## src/rtl/pps_discipline.sv

```systemverilog
// Purpose: disciplines a clock-divider PPS generator from the external GPS 1PPS input.
// Latency: 3 cycles from the pin to the internal edge; all outputs registered, +1 cycle.
// Backpressure: none; a new terminal count waits in a one-deep pending slot for div_wrap.
//
// Ports:
//   clk_in        local oscillator clock, the only clock
//   rst           synchronous active-high reset
//   gps_pps       external 1PPS, asynchronous to clk_in
//   div_wrap      one-cycle pulse from the divider at count 0; updates are applied only here
//   counter_value terminal count driven to the divider (period = counter_value + 1)
//   locked        LOCK_N consecutive in-tolerance measurements seen
//   holdover      reference lost; counter_value frozen until the reference returns
//   meas_valid    one-cycle pulse per accepted measurement
//   last_period   most recent measurement, accepted or not
module pps_discipline #(
  parameter logic [23:0] NOMINAL = 24'd9_999_999,
  parameter logic [23:0] TOL     = 24'd1000,
  parameter logic [3:0]  LOCK_N  = 4'd4
) (
  input  logic        clk_in,
  input  logic        rst,
  input  logic        gps_pps,
  input  logic        div_wrap,
  output logic [23:0] counter_value,
  output logic        locked,
  output logic        holdover,
  output logic        meas_valid,
  output logic [23:0] last_period
);

  localparam logic [23:0] M_LO    = NOMINAL - TOL;
  localparam logic [23:0] M_HI    = NOMINAL + TOL;
  // First count that can no longer belong to an in-tolerance interval.
  localparam logic [23:0] TIMEOUT = NOMINAL + TOL + 24'd1;

  typedef enum logic [1:0] {
    ST_ACQUIRE  = 2'd0,
    ST_TRACK    = 2'd1,
    ST_HOLDOVER = 2'd2
  } state_t;

  state_t      state, state_nxt;

  logic        pps_meta, pps_sync, pps_dly, pps_edge;
  logic [23:0] cnt;
  logic [3:0]  good_cnt, good_inc;
  logic        pend;
  logic [23:0] pend_val;
  logic        m_valid, timeout_hit;
  logic        take_meas, enter_hold, leave_hold;

  // Two-flop synchronizer followed by a registered rising-edge detect.
  always_ff @(posedge clk_in) begin
    if (rst) begin
      pps_meta <= 1'b0;
      pps_sync <= 1'b0;
      pps_dly  <= 1'b0;
      pps_edge <= 1'b0;
    end else begin
      pps_meta <= gps_pps;
      pps_sync <= pps_meta;
      pps_dly  <= pps_sync;
      pps_edge <= pps_sync & ~pps_dly;
    end
  end

  // Interval counter: its value in the edge cycle is (edge-to-edge cycles - 1),
  // which is directly a terminal count. Saturates so a lost reference cannot wrap.
  always_ff @(posedge clk_in) begin
    if (rst) begin
      cnt <= 24'd0;
    end else if (pps_edge) begin
      cnt <= 24'd0;
    end else if (cnt != 24'hFF_FFFF) begin
      cnt <= cnt + 24'd1;
    end
  end

  assign m_valid     = (cnt >= M_LO) && (cnt <= M_HI);
  assign timeout_hit = (cnt == TIMEOUT) && !pps_edge;
  assign good_inc    = (good_cnt >= LOCK_N) ? LOCK_N : good_cnt + 4'd1;

  // FSM state register.
  always_ff @(posedge clk_in) begin
    if (rst) state <= ST_ACQUIRE;
    else     state <= state_nxt;
  end

  // FSM next state.
  always_comb begin
    state_nxt = state;
    case (state)
      ST_ACQUIRE:  if (pps_edge)    state_nxt = ST_TRACK;
      ST_TRACK:    if (timeout_hit) state_nxt = ST_HOLDOVER;
      ST_HOLDOVER: if (pps_edge)    state_nxt = ST_TRACK;
      default:                      state_nxt = ST_ACQUIRE;
    endcase
  end

  // FSM action decode. The edge leaving ACQUIRE or HOLDOVER only opens an interval.
  always_comb begin
    take_meas  = 1'b0;
    enter_hold = 1'b0;
    leave_hold = 1'b0;
    case (state)
      ST_TRACK: begin
        take_meas  = pps_edge;
        enter_hold = timeout_hit;
      end
      ST_HOLDOVER: leave_hold = pps_edge;
      default: ;
    endcase
  end

  // Measurement, lock and apply datapath.
  always_ff @(posedge clk_in) begin
    if (rst) begin
      counter_value <= NOMINAL;
      locked        <= 1'b0;
      holdover      <= 1'b0;
      meas_valid    <= 1'b0;
      last_period   <= 24'd0;
      good_cnt      <= 4'd0;
      pend          <= 1'b0;
      pend_val      <= 24'd0;
    end else begin
      meas_valid <= 1'b0;

      // Apply uses the pending value from before this cycle; a measurement
      // landing in the same cycle re-arms pend below and waits for the next wrap.
      if (div_wrap && pend) begin
        counter_value <= pend_val;
        pend          <= 1'b0;
      end

      if (take_meas) begin
        last_period <= cnt;
        if (m_valid) begin
          meas_valid <= 1'b1;
          pend_val   <= cnt;
          pend       <= 1'b1;
          good_cnt   <= good_inc;
          if (good_inc == LOCK_N) locked <= 1'b1;
        end else begin
          good_cnt <= 4'd0;
          locked   <= 1'b0;
        end
      end

      // Losing the reference drops any pending value so the divider keeps its
      // last applied period through holdover.
      if (enter_hold) begin
        holdover <= 1'b1;
        locked   <= 1'b0;
        good_cnt <= 4'd0;
        pend     <= 1'b0;
      end

      if (leave_hold) holdover <= 1'b0;
    end
  end

endmodule

```

## config.mk

```make
export PLATFORM = asap7
export DESIGN_NAME = pps_discipline
export DESIGN_NICKNAME = d
export VERILOG_FILES = /design/src/rtl/pps_discipline.sv
export SDC_FILE = /design/constraint.sdc
export NUM_CORES = 1
export LEC_CHECK = 0
export BUFFER_PORTS_ARGS = -buffer_cell BUFx2_ASAP7_75t_R
export CAP_MARGIN = 20
export CORE_MARGIN = 1
export CORE_UTILIZATION = 50
export CORNER = TC
export CTS_BUF_LIST = BUFx4_ASAP7_75t_R BUFx8_ASAP7_75t_R
export CTS_CLUSTER_DIAMETER = 30
export DETAILED_ROUTE_END_ITERATION = 10
export MAX_ROUTING_LAYER = M5
export PLACE_DENSITY = 0.73
export SETUP_SLACK_MARGIN = 20.0
export SLEW_MARGIN = 20
export SYNTH_ARGS = -nofsm -noshare
export SYNTH_HDL_FRONTEND = slang
export SYNTH_SLANG_ARGS = --single-unit
```

## constraint.sdc

```tcl
# times in ps, capacitances in fF
create_clock -name clk_in -period 464 [get_ports clk_in]
set_input_delay 23.2 -clock clk_in [delete_from_list [all_inputs] [get_ports clk_in]]
set_output_delay 23.2 -clock clk_in [all_outputs]
set_load 2 [all_outputs]
```

==> results.toml, run 1 <==
[power]
power.leakage_nw = 72.47
power-per-cell-area_nw_per_um2 = 5748
peakVddDrop_mv = 2.292

[floorplan]
die_w_um = 13.80
row_count = 43
initial_utilization_pct = 50.93
dieArea_um2 = 190.4
core_um2 = 136.7
io-pin-count = 55
die_y_um = 13.80

[worst_setup_path]
cp_cell_sequence = "OR5x1 -> OR3x1 -> OR4x1 -> OR3x1 -> XOR2x2 -> AND2x4"
path_class = "reg2reg"
crit_path_max_incr_delay_ps = 83
worst-path-max-fanout = 8
r2r-end = "cnt[19]"
cp_data_required_time_ps = 520
cpMostUsedCell = "OR3x1"
critPathBufInv = 0
start_kind = "flop"
cp_top_family = "simple AND/OR/NAND/NOR gates"
r2r_cells = 6
regToRegStartpoint = "cnt[4]"
cp_slowest_cell = "DFFHQNx1"
arrival_ps = 434
rrSetupSlack_ps = 87
end_kind = "flop"

[yosys]
async_flop_share_pct = 0
yosysWarnings = 1
yosysTopAreaCellShare_pct = 45.66
yosysTopAreaCell = "DFFHQNx1"
syn-cell-area_um2 = 69.61
synth.distinct_cells = 33
synthTopCellsByArea = "DFFHQNx1 (46%), OA211x2 (8.0%), NAND2x1 (6.8%)"
syn_inst = 531
synthTopCellsByCount = "DFFHQNx1 (109), INVx1 (80), NAND2x1 (54), OA211x2 (48), AO21x1 (40)"
synth_seq_cells = 109
yosysSeqAreaShare_pct = 45.66
synth_nets = 535
synth-main-ff-cell = "DFFHQNx1"
syn_area_per_cell_um2 = 0.1311
yosysMostFrequentCell = "DFFHQNx1"

[placed_design]
gp_congestion = 0.5692
port_buffers = 54
placed_area_um2 = 72.75
dp_hpwl_um = 809.6
place_ws_ps = 92.15

[timing]
fin_ws_ps = 86.55
drv_slew = 0
setup_viol = 0
fin_crit_ps = 377.5
fmax_ghz = 2.649
worst_pin_slew_ps = 127.6
max-slew-margin-rel_pct = 60.13
final-hold-violation-count = 0
finClkSkew_ps = 5.637
finalSetupTns_ps = 0
finalCritPeriodShare_pct = 81.35
rsz0062_at_grt = "no"

[worst_hold_path]
hp-class = "in2reg"
worstHoldStart = "gps_pps"
min_to = "pps_meta"
holdPathStages = 4

[finish]
nNetsFinal = 561
diodes = 0
design_area_um2 = 74.45
fill_cells = 702
area_growth_pct = 6.954
drive_gt1_share_pct = 30.60

[clock_network]
cts_sinks = 109
clk_pin_slew_ps = 30
clock_latency_ps = 68
tritoncts = "done"
h-tree-depth = 3
clockBufferDepth = 2
cts_setup_buffers = 0
cts_root_buffer = "BUFx4"
cts_made_buffers = 9

[detailed_routing]
drt-pass1-iter-count = 4
antenna_left = 0
wl_um = 1124
drc = 0
viasPerCell = 6.776
vias = 4391
post_drt_wl_per_cell_um = 1.735
drt-initial-drc-count = 129

[global_routing]
track_usage_pct = 9.548
grt_start_max_net_pins = 31
grt_pass1_wl_um = 1849
grt_remaining_overflow = 0
grt_pass1_vias = 4123

[job]
maxCapViolations = 0

[status]
outcome = "finished, final reports clean"
## worst min-delay path, cell delays in order
cell,delay [ps]
BUFx2,15
BUFx2,17
BUFx2,17
AND2x2,18
## cells by family (layout without fill, tap and decap cells)
| kind of cell | count (synthesis) | in the layout | share of synthesized area [%] |
|---|---|---|---|
| simple gates | 156 | 156 | 20.93 |
| compound gates | 132 | 132 | 21.18 |
| buf+inv | 126 | 157 | 10.39 |
| flops | 109 | 109 | 45.66 |
| xor+xnor | 8 | 8 | 1.843 |
## per-layer routing
metal	GRT usage [%]	vias up	wire, um
M2	16.54	2319	462
M1	-	1824	-
M6	-	0	0
M5	2.983	0	37
M4	1.761	56	71
M7	-	-	0
M3	14.51	192	552
## area by class of cell
class / instances / area, um^2 / share of cell area (%)
Timing Repair Buffer: 61 / 4.520 / 6.071
Sequential cell: 109 / 31.78 / 42.69
Clock inverter: 6 / 0.4520 / 0.6071
Inverter: 80 / 3.499 / 4.700
Multi-Input combinational cell: 296 / 30.59 / 41.09
Tap cell: 86 / 2.508 / 3.369
Clock buffer: 10 / 1.094 / 1.469
## stage by stage
step                      std cells  hold WS, ps  utilization (%)  power, mW
final                           648        4.702            54.47     0.4279
after global routing            648       0.4012            54.47     0.4385
after CTS                       648        2.329            54.47     0.4301
after detailed placement        630        46.84            53.23     0.3017
after global placement          630        46.87            53.23     0.3016
after floorplan                 531        20.18                -     0.3018
## power breakdown
part / switching [mW] / internal (mW)
logic: 0.00745 / 0.00331
registers: 0.00161 / 0.277
clock network: 0.0907 / 0.0475
total: 0.0998 / 0.328
## timing repair
action / in CTS / in global routing
resized for setup: 0 / 0
hold endpoints to repair: 1 / 0
hold buffers: 2 / 0
## registers in the layout, summed over array words and instances, names as in the netlist
register and flops:
pend 1, pend_val 24, pps_sync 1, pps_dly 1, good_cnt 3, counter_value 24
cnt 24, last_period 24, pps_edge 1, pps_meta 1, meas_valid 1, locked 1
state 2, holdover 1
## worst max-delay path by stage
stage	startpoint	end	cells after the start
floorplan	cnt[4]	cnt[19]	8
global placement	cnt[4]	cnt[19]	6
detailed placement	cnt[4]	cnt[19]	6
CTS	cnt[4]	cnt[19]	6
global route	cnt[4]	cnt[19]	6
finish	cnt[4]	cnt[19]	6
## cells in the final DEF (no fill, tap or decap), types with 10 or more instances in the layout
master	netlist	layout
AND2x2	16	16
AND3x1	22	22
AO21x1	40	40
BUFx2	34	56
DFFHQNx1	109	109
INVx1	80	80
NAND2x1	54	54
OA211x2	48	48
OA21x2	14	14
OAI21x1	10	10
OR3x1	22	22
OR4x1	11	11
Power figures use the tool's default switching activity.
==> run 2, diff against run 1 <==
ABC_AREA = 1   (was unset)
PLACE_DENSITY = 0.76   (was 0.73)
clock period = 332 ps   (was 464 ps; I/O delays follow)
==> run 2 against run 1 <==
Net effect: fmax rose by 22%; via count rose by 6.9%; flip-flop and latch count did not move.
==> results.toml, run 2 <==
[status]
outcome = "finished, final reports clean"

[global_routing]
grt_pass1_wl_um = 2074
grtUsagem4_pct = 2.013
grt_pass1_vias = 4485
grt_remaining_overflow = 0
use_m3_pct = 16.18
grt_start_max_net_pins = 35
grt-busiest-layer = "M2"
m2_usage_pct = 18.80
track_usage_pct = 10.62

[yosys]
synth_nets = 567
syn_area_per_cell_um2 = 0.1284
async_flop_share_pct = 0
synth-xor-area-share_pct = 4.437
yosysMostFrequentCell = "DFFHQNx1"
synth_compound_area_share_pct = 24.71
yosysTopAreaCell = "DFFHQNx1"
synth.distinct_cells = 27
synthTopCellsByArea = "DFFHQNx1 (44%), OA21x2 (12%), INVx1 (6.4%)"
yosys.area_share.simple_pct = 16.98
synthAdderAreaFrac_pct = 0
yosysTopAreaCellShare_pct = 43.97
syn_inst = 563
yosysSeqAreaShare_pct = 43.97
syn-cell-area_um2 = 72.29
yosysWarnings = 1
synth-main-ff-cell = "DFFHQNx1"
synth_comb_area_leader = "compound AO/OA/AOI/OAI gates"
synthTopCellsByCount = "DFFHQNx1 (109), INVx1 (106), OA21x2 (85), NAND2x1 (39), AO21x1 (35)"
synth_seq_cells = 109

[detailed_routing]
drc = 0
antenna_left = 0
viasPerCell = 6.360
drt-initial-drc-count = 75
vias = 4694
drt-pass1-iter-count = 4
wl_um = 1257
post_drt_wl_per_cell_um = 1.703

[placed_design]
gp_congestion = 0.5881
placed_area_um2 = 79.07
port_buffers = 54
dp_cells = 701
dp_hpwl_um = 913.4

[clock_network]
tritoncts = "done"
clk_pin_slew_ps = 32
cts_made_buffers = 9
cts_sinks = 109
cts_root_buffer = "BUFx4"
h-tree-depth = 3
clockBufferDepth = 2
clock_latency_ps = 67

[finish]
drive_gt1_share_pct = 39.54
fill_cells = 716
stdcell_count = 738
utilization_pct = 58.19
design_area_um2 = 82.87
diodes = 0
nNetsFinal = 649
area_growth_pct = 14.64
layout_commonest_cell = "DFFHQNx1"
mostFrequentLayoutCells = "DFFHQNx1 (105), INVx1 (104), OA21x2 (85)"

[floorplan]
row_count = 44
dieArea_um2 = 196.6
initial_utilization_pct = 50.76
core_um2 = 142.4
io-pin-count = 55
die_y_um = 14.02
die_w_um = 14.02

[power]
power.leakage_nw = 84.94
peakVddDrop_mv = 2.347
power-per-cell-area_nw_per_um2 = 7470

[worst_setup_path]
path_class = "reg2reg"
crit_path_max_incr_delay_ps = 74
cp_cell_sequence = "NOR3x2 -> NAND3x2 -> NOR3x2 -> NAND3x1 -> NOR3x2 -> BUFx6f -> OAI21x1 -> AOI21x1"
cp_data_required_time_ps = 394
cp_top_family = "simple AND/OR/NAND/NOR gates"
worst-path-max-fanout = 11
cpMostUsedCell = "NOR3x2"
end_kind = "flop"
start_kind = "flop"
arrival_ps = 370
critPathBufInv = 1
cp_slowest_cell = "DFFHQNx1"

[timing]
finalCritPeriodShare_pct = 92.84
finClkSkew_ps = 5.031
final-hold-violation-count = 0
finalSetupTns_ps = 0
rsz0062_at_grt = "yes"
drv_slew = 0
fmax_ghz = 3.244
setup_viol = 0
max-slew-margin-rel_pct = 48.92
fin_crit_ps = 308.2
worst_pin_slew_ps = 163.5

[worst_hold_path]
hp-class = "in2reg"

[job]
maxCapViolations = 0
==> run 2: timing repair <==
action / CTS / global route
gates cloned: 0 / 1
hold buffers: 5 / 0
setup endpoints to repair: 30 / 38
setup buffers: 5 / 10
pin swaps: 2 / 3
hold endpoints to repair: 2 / 0
resized for setup: 3 / 10
==> run 2: where the power goes <==
| part | internal, mW | switching [mW] | total [mW] |
|---|---|---|---|
| sequential | 0.388 | 0.00230 | 0.390 |
| combinational | 0.00840 | 0.0134 | 0.0218 |
| clock | 0.0772 | 0.130 | 0.207 |
==> run 2: final cells by class <==
cell class	instances	area, um^2	area share [%]
sequential	109	31.84	38.42
timing repair buffer	98	7.917	9.553
multi-input combinational	314	33.78	40.76
inverter	113	5.074	6.122
tap	88	2.566	3.096
clock inverter	4	0.3937	0.4750
clock buffer	12	1.298	1.566
==> run 2: final timing paths <==
kind	from	to	slack, ps	cells past startpoint
hold reg to reg	pps_meta	pps_sync	49	1
setup reg to reg	cnt[2]	cnt[6]	24	8
setup / recovery	cnt[2]	cnt[6]	24	8
hold / removal	div_wrap	pend	10	5
==> run 2: cell families after synthesis <==
group / after synthesis
AO/OA/AOI/OAI: 172
buffers and inverters: 140
AND/OR/NAND/NOR: 122
flip-flops: 109
XOR/XNOR: 20
==> run 2: per-layer routing <==
layer / wire length (um) / part of all wire (%) / up-vias
M1: - / - / 1931
M2: 520 / 41 / 2543
M3: 620 / 49 / 184
M4: 84 / 6.7 / 36
M5: 32 / 2.5 / 0
M6: 0 / 0 / 0
M7: 0 / 0 / -
==> run 2: tightest hold or removal path, stage by stage <==
cell    delay, ps
BUFx2          13
BUFx2          18
BUFx2          18
NOR2x1          8
OA21x2         22
==> run 2: metrics by stage <==
step                hold WS (ps)  setup slack [ps]  total power, mW
CTS                        7.925             20.45           0.6210
floorplan                  23.64             22.44           0.4241
global route               6.042             12.05           0.6333
detailed placement         41.19             12.72           0.4273
global placement           41.08             18.63           0.4270
finish                     10.38             23.76           0.6191
==> run 3, diff against run 2 <==
RECOVER_POWER = 100   (was unset)
==> run 3 against run 2 <==
Net effect: sequential share of layout area increased by 0.070 points; combinational power about the same; flip-flop and latch count unchanged; design area decreased by 0.23%; utilization decreased by 0.13 points; critical endpoint unchanged; largest cell class unchanged; largest power group unchanged; highest routed layer unchanged.
==> results.toml, run 3 (same netlist as run 2, synthesis figures left out) <==
[status]
outcome = "finished, final reports clean"

[global_routing]
track_usage_pct = 10.62
grt_start_max_net_pins = 35
grt_pass1_vias = 4485
grt_remaining_overflow = 0
grt_pass1_wl_um = 2074

[power]
p_sw_uw = 145.7
power_frac_seq_pct = 63.0
intPower_uw = 473.0
p_clk_share_pct = 33.5
power-per-cell-area_nw_per_um2 = 7484
peakVddDrop_mv = 2.456
power.total_uw = 618.8
power.leakage_nw = 84.55
swShare_pct = 23.54
power.share.combinational_pct = 3.5

[clock_network]
clockBufferDepth = 2
cts_sinks = 109
clk_pin_slew_ps = 31
tritoncts = "done"
cts_made_buffers = 9
cts_root_buffer = "BUFx4"
clock_latency_ps = 67
h-tree-depth = 3

[detailed_routing]
post_drt_wl_per_cell_um = 1.701
drt-initial-drc-count = 65
vias = 4678
wl_m4_um = 81
antenna_left = 0
wl_um = 1255
wl_m3_um = 618
wl_m2_um = 522
viasPerCell = 6.339
drc = 0
drt-pass1-iter-count = 3

[floorplan]
initial_utilization_pct = 50.76
core_um2 = 142.4
die_y_um = 14.02
die_w_um = 14.02
row_count = 44
dieArea_um2 = 196.6
io-pin-count = 55

[job]
maxCapViolations = 0

[timing]
fmax_ghz = 3.207
drv_slew = 0
max-slew-margin-rel_pct = 48.92
finalSetupTns_ps = 0
worst_pin_slew_ps = 163.5
finClkSkew_ps = 5.230
finalCritPeriodShare_pct = 93.93
final-hold-violation-count = 0
fin_crit_ps = 311.8
rsz0062_at_grt = "yes"
setup_viol = 0

[worst_setup_path]
cp_slowest_cell = "DFFHQNx1"
start_kind = "flop"
path_class = "reg2reg"
arrival_ps = 374
end_kind = "flop"
cp_data_required_time_ps = 394
cp_cell_sequence = "NOR3x2 -> NAND3x2 -> NOR3x2 -> NAND3x1 -> NOR3x2 -> BUFx6f -> OAI21x1 -> AOI21x1"
worst-path-max-fanout = 11
cpMostUsedCell = "NOR3x2"
crit_path_max_incr_delay_ps = 77

[finish]
layout_commonest_cell = "DFFHQNx1"
drive_gt1_share_pct = 39.08
diodes = 0
area_growth_pct = 14.38
mostFrequentLayoutCells = "DFFHQNx1 (106), INVx1 (104), OA21x2 (85)"
nNetsFinal = 649

[placed_design]
port_buffers = 54
gp_congestion = 0.5881
dp_hpwl_um = 913.4

[worst_hold_path]
hp-class = "in2reg"
==> run 3: cell count changes in the layout (fill, tap and decap cells not counted) <==
cell	delta
DFFHQNx2	-1
BUFx2	+4
NOR2x2	-2
DFFHQNx1	+1
BUFx3	-4
NOR2x1	+2
==> run 3: per-stage QoR <==
step	cells	hold WS [ps]	setup slack, ps	cell area [um^2]	utilization (%)
after floorplan	563	23.64	22.44	72.55	-
after global placement	701	41.08	18.63	79.07	55.52
after detailed placement	701	41.19	12.72	79.07	55.52
after CTS	727	7.925	20.45	81.65	57.33
after global routing	738	6.042	8.913	82.68	58.06
final	738	10.41	20.16	82.68	58.06
==> run 3: worst paths after layout <==
path / endpoint / cells after the start / slack, ps / from
max reg2reg: cnt[6] / 8 / 20 / cnt[0]
max: cnt[6] / 8 / 20 / cnt[0]
min: pend / 5 / 10 / div_wrap
min reg2reg: pps_sync / 1 / 49 / pps_meta
==> run 3: critical path: cells and delay by family (launching register included) <==
family	cells	cell delay (ps)
AOI/OAI and AO/OA	2	28
buffers and inverters	1	31
and+or+nand+nor	5	164
DFF	1	77
==> run 3: final cells by class <==
cell class,count,area [um^2]
Timing Repair Buffer,98,7.859
Sequential cell,109,31.83
Multi-Input combinational cell,314,33.67
Inverter,113,5.074
Clock inverter,4,0.3937
Tap cell,88,2.566
Clock buffer,12,1.298
Fill cell,717,59.73
==> run 3: power groups by stage <==
stage | combinational [mW] | clock (mW) | sequential [mW]
2_1_floorplan | 0.0173 | 0 | 0.407
3_3_place_gp | 0.0200 | 0 | 0.407
3_5_place_dp | 0.0202 | 0 | 0.407
4_1_cts | 0.0218 | 0.209 | 0.390
5_1_grt | 0.0229 | 0.220 | 0.390
6_report | 0.0218 | 0.207 | 0.390
==> run 3: what timing repair did <==
item | in CTS | in global routing
hold endpoints to repair | 2 | 0
endpoints found under the setup margin | 30 | 38
gates cloned | 0 | 1
pin swaps | 2 | 3
hold buffers | 5 | 0
gates resized for setup | 3 | 10
setup buffers | 5 | 10
==> run 3: per-layer routing <==
metal  share of wire [%]  GRT usage (%)  up-vias
M1                     -              -     1931
M5                   2.5          2.716        0
M4                   6.5          2.013       36
M2                    42          18.80     2538
M7                     0              -        -
M3                    49          16.18      173
M6                     0              -        0
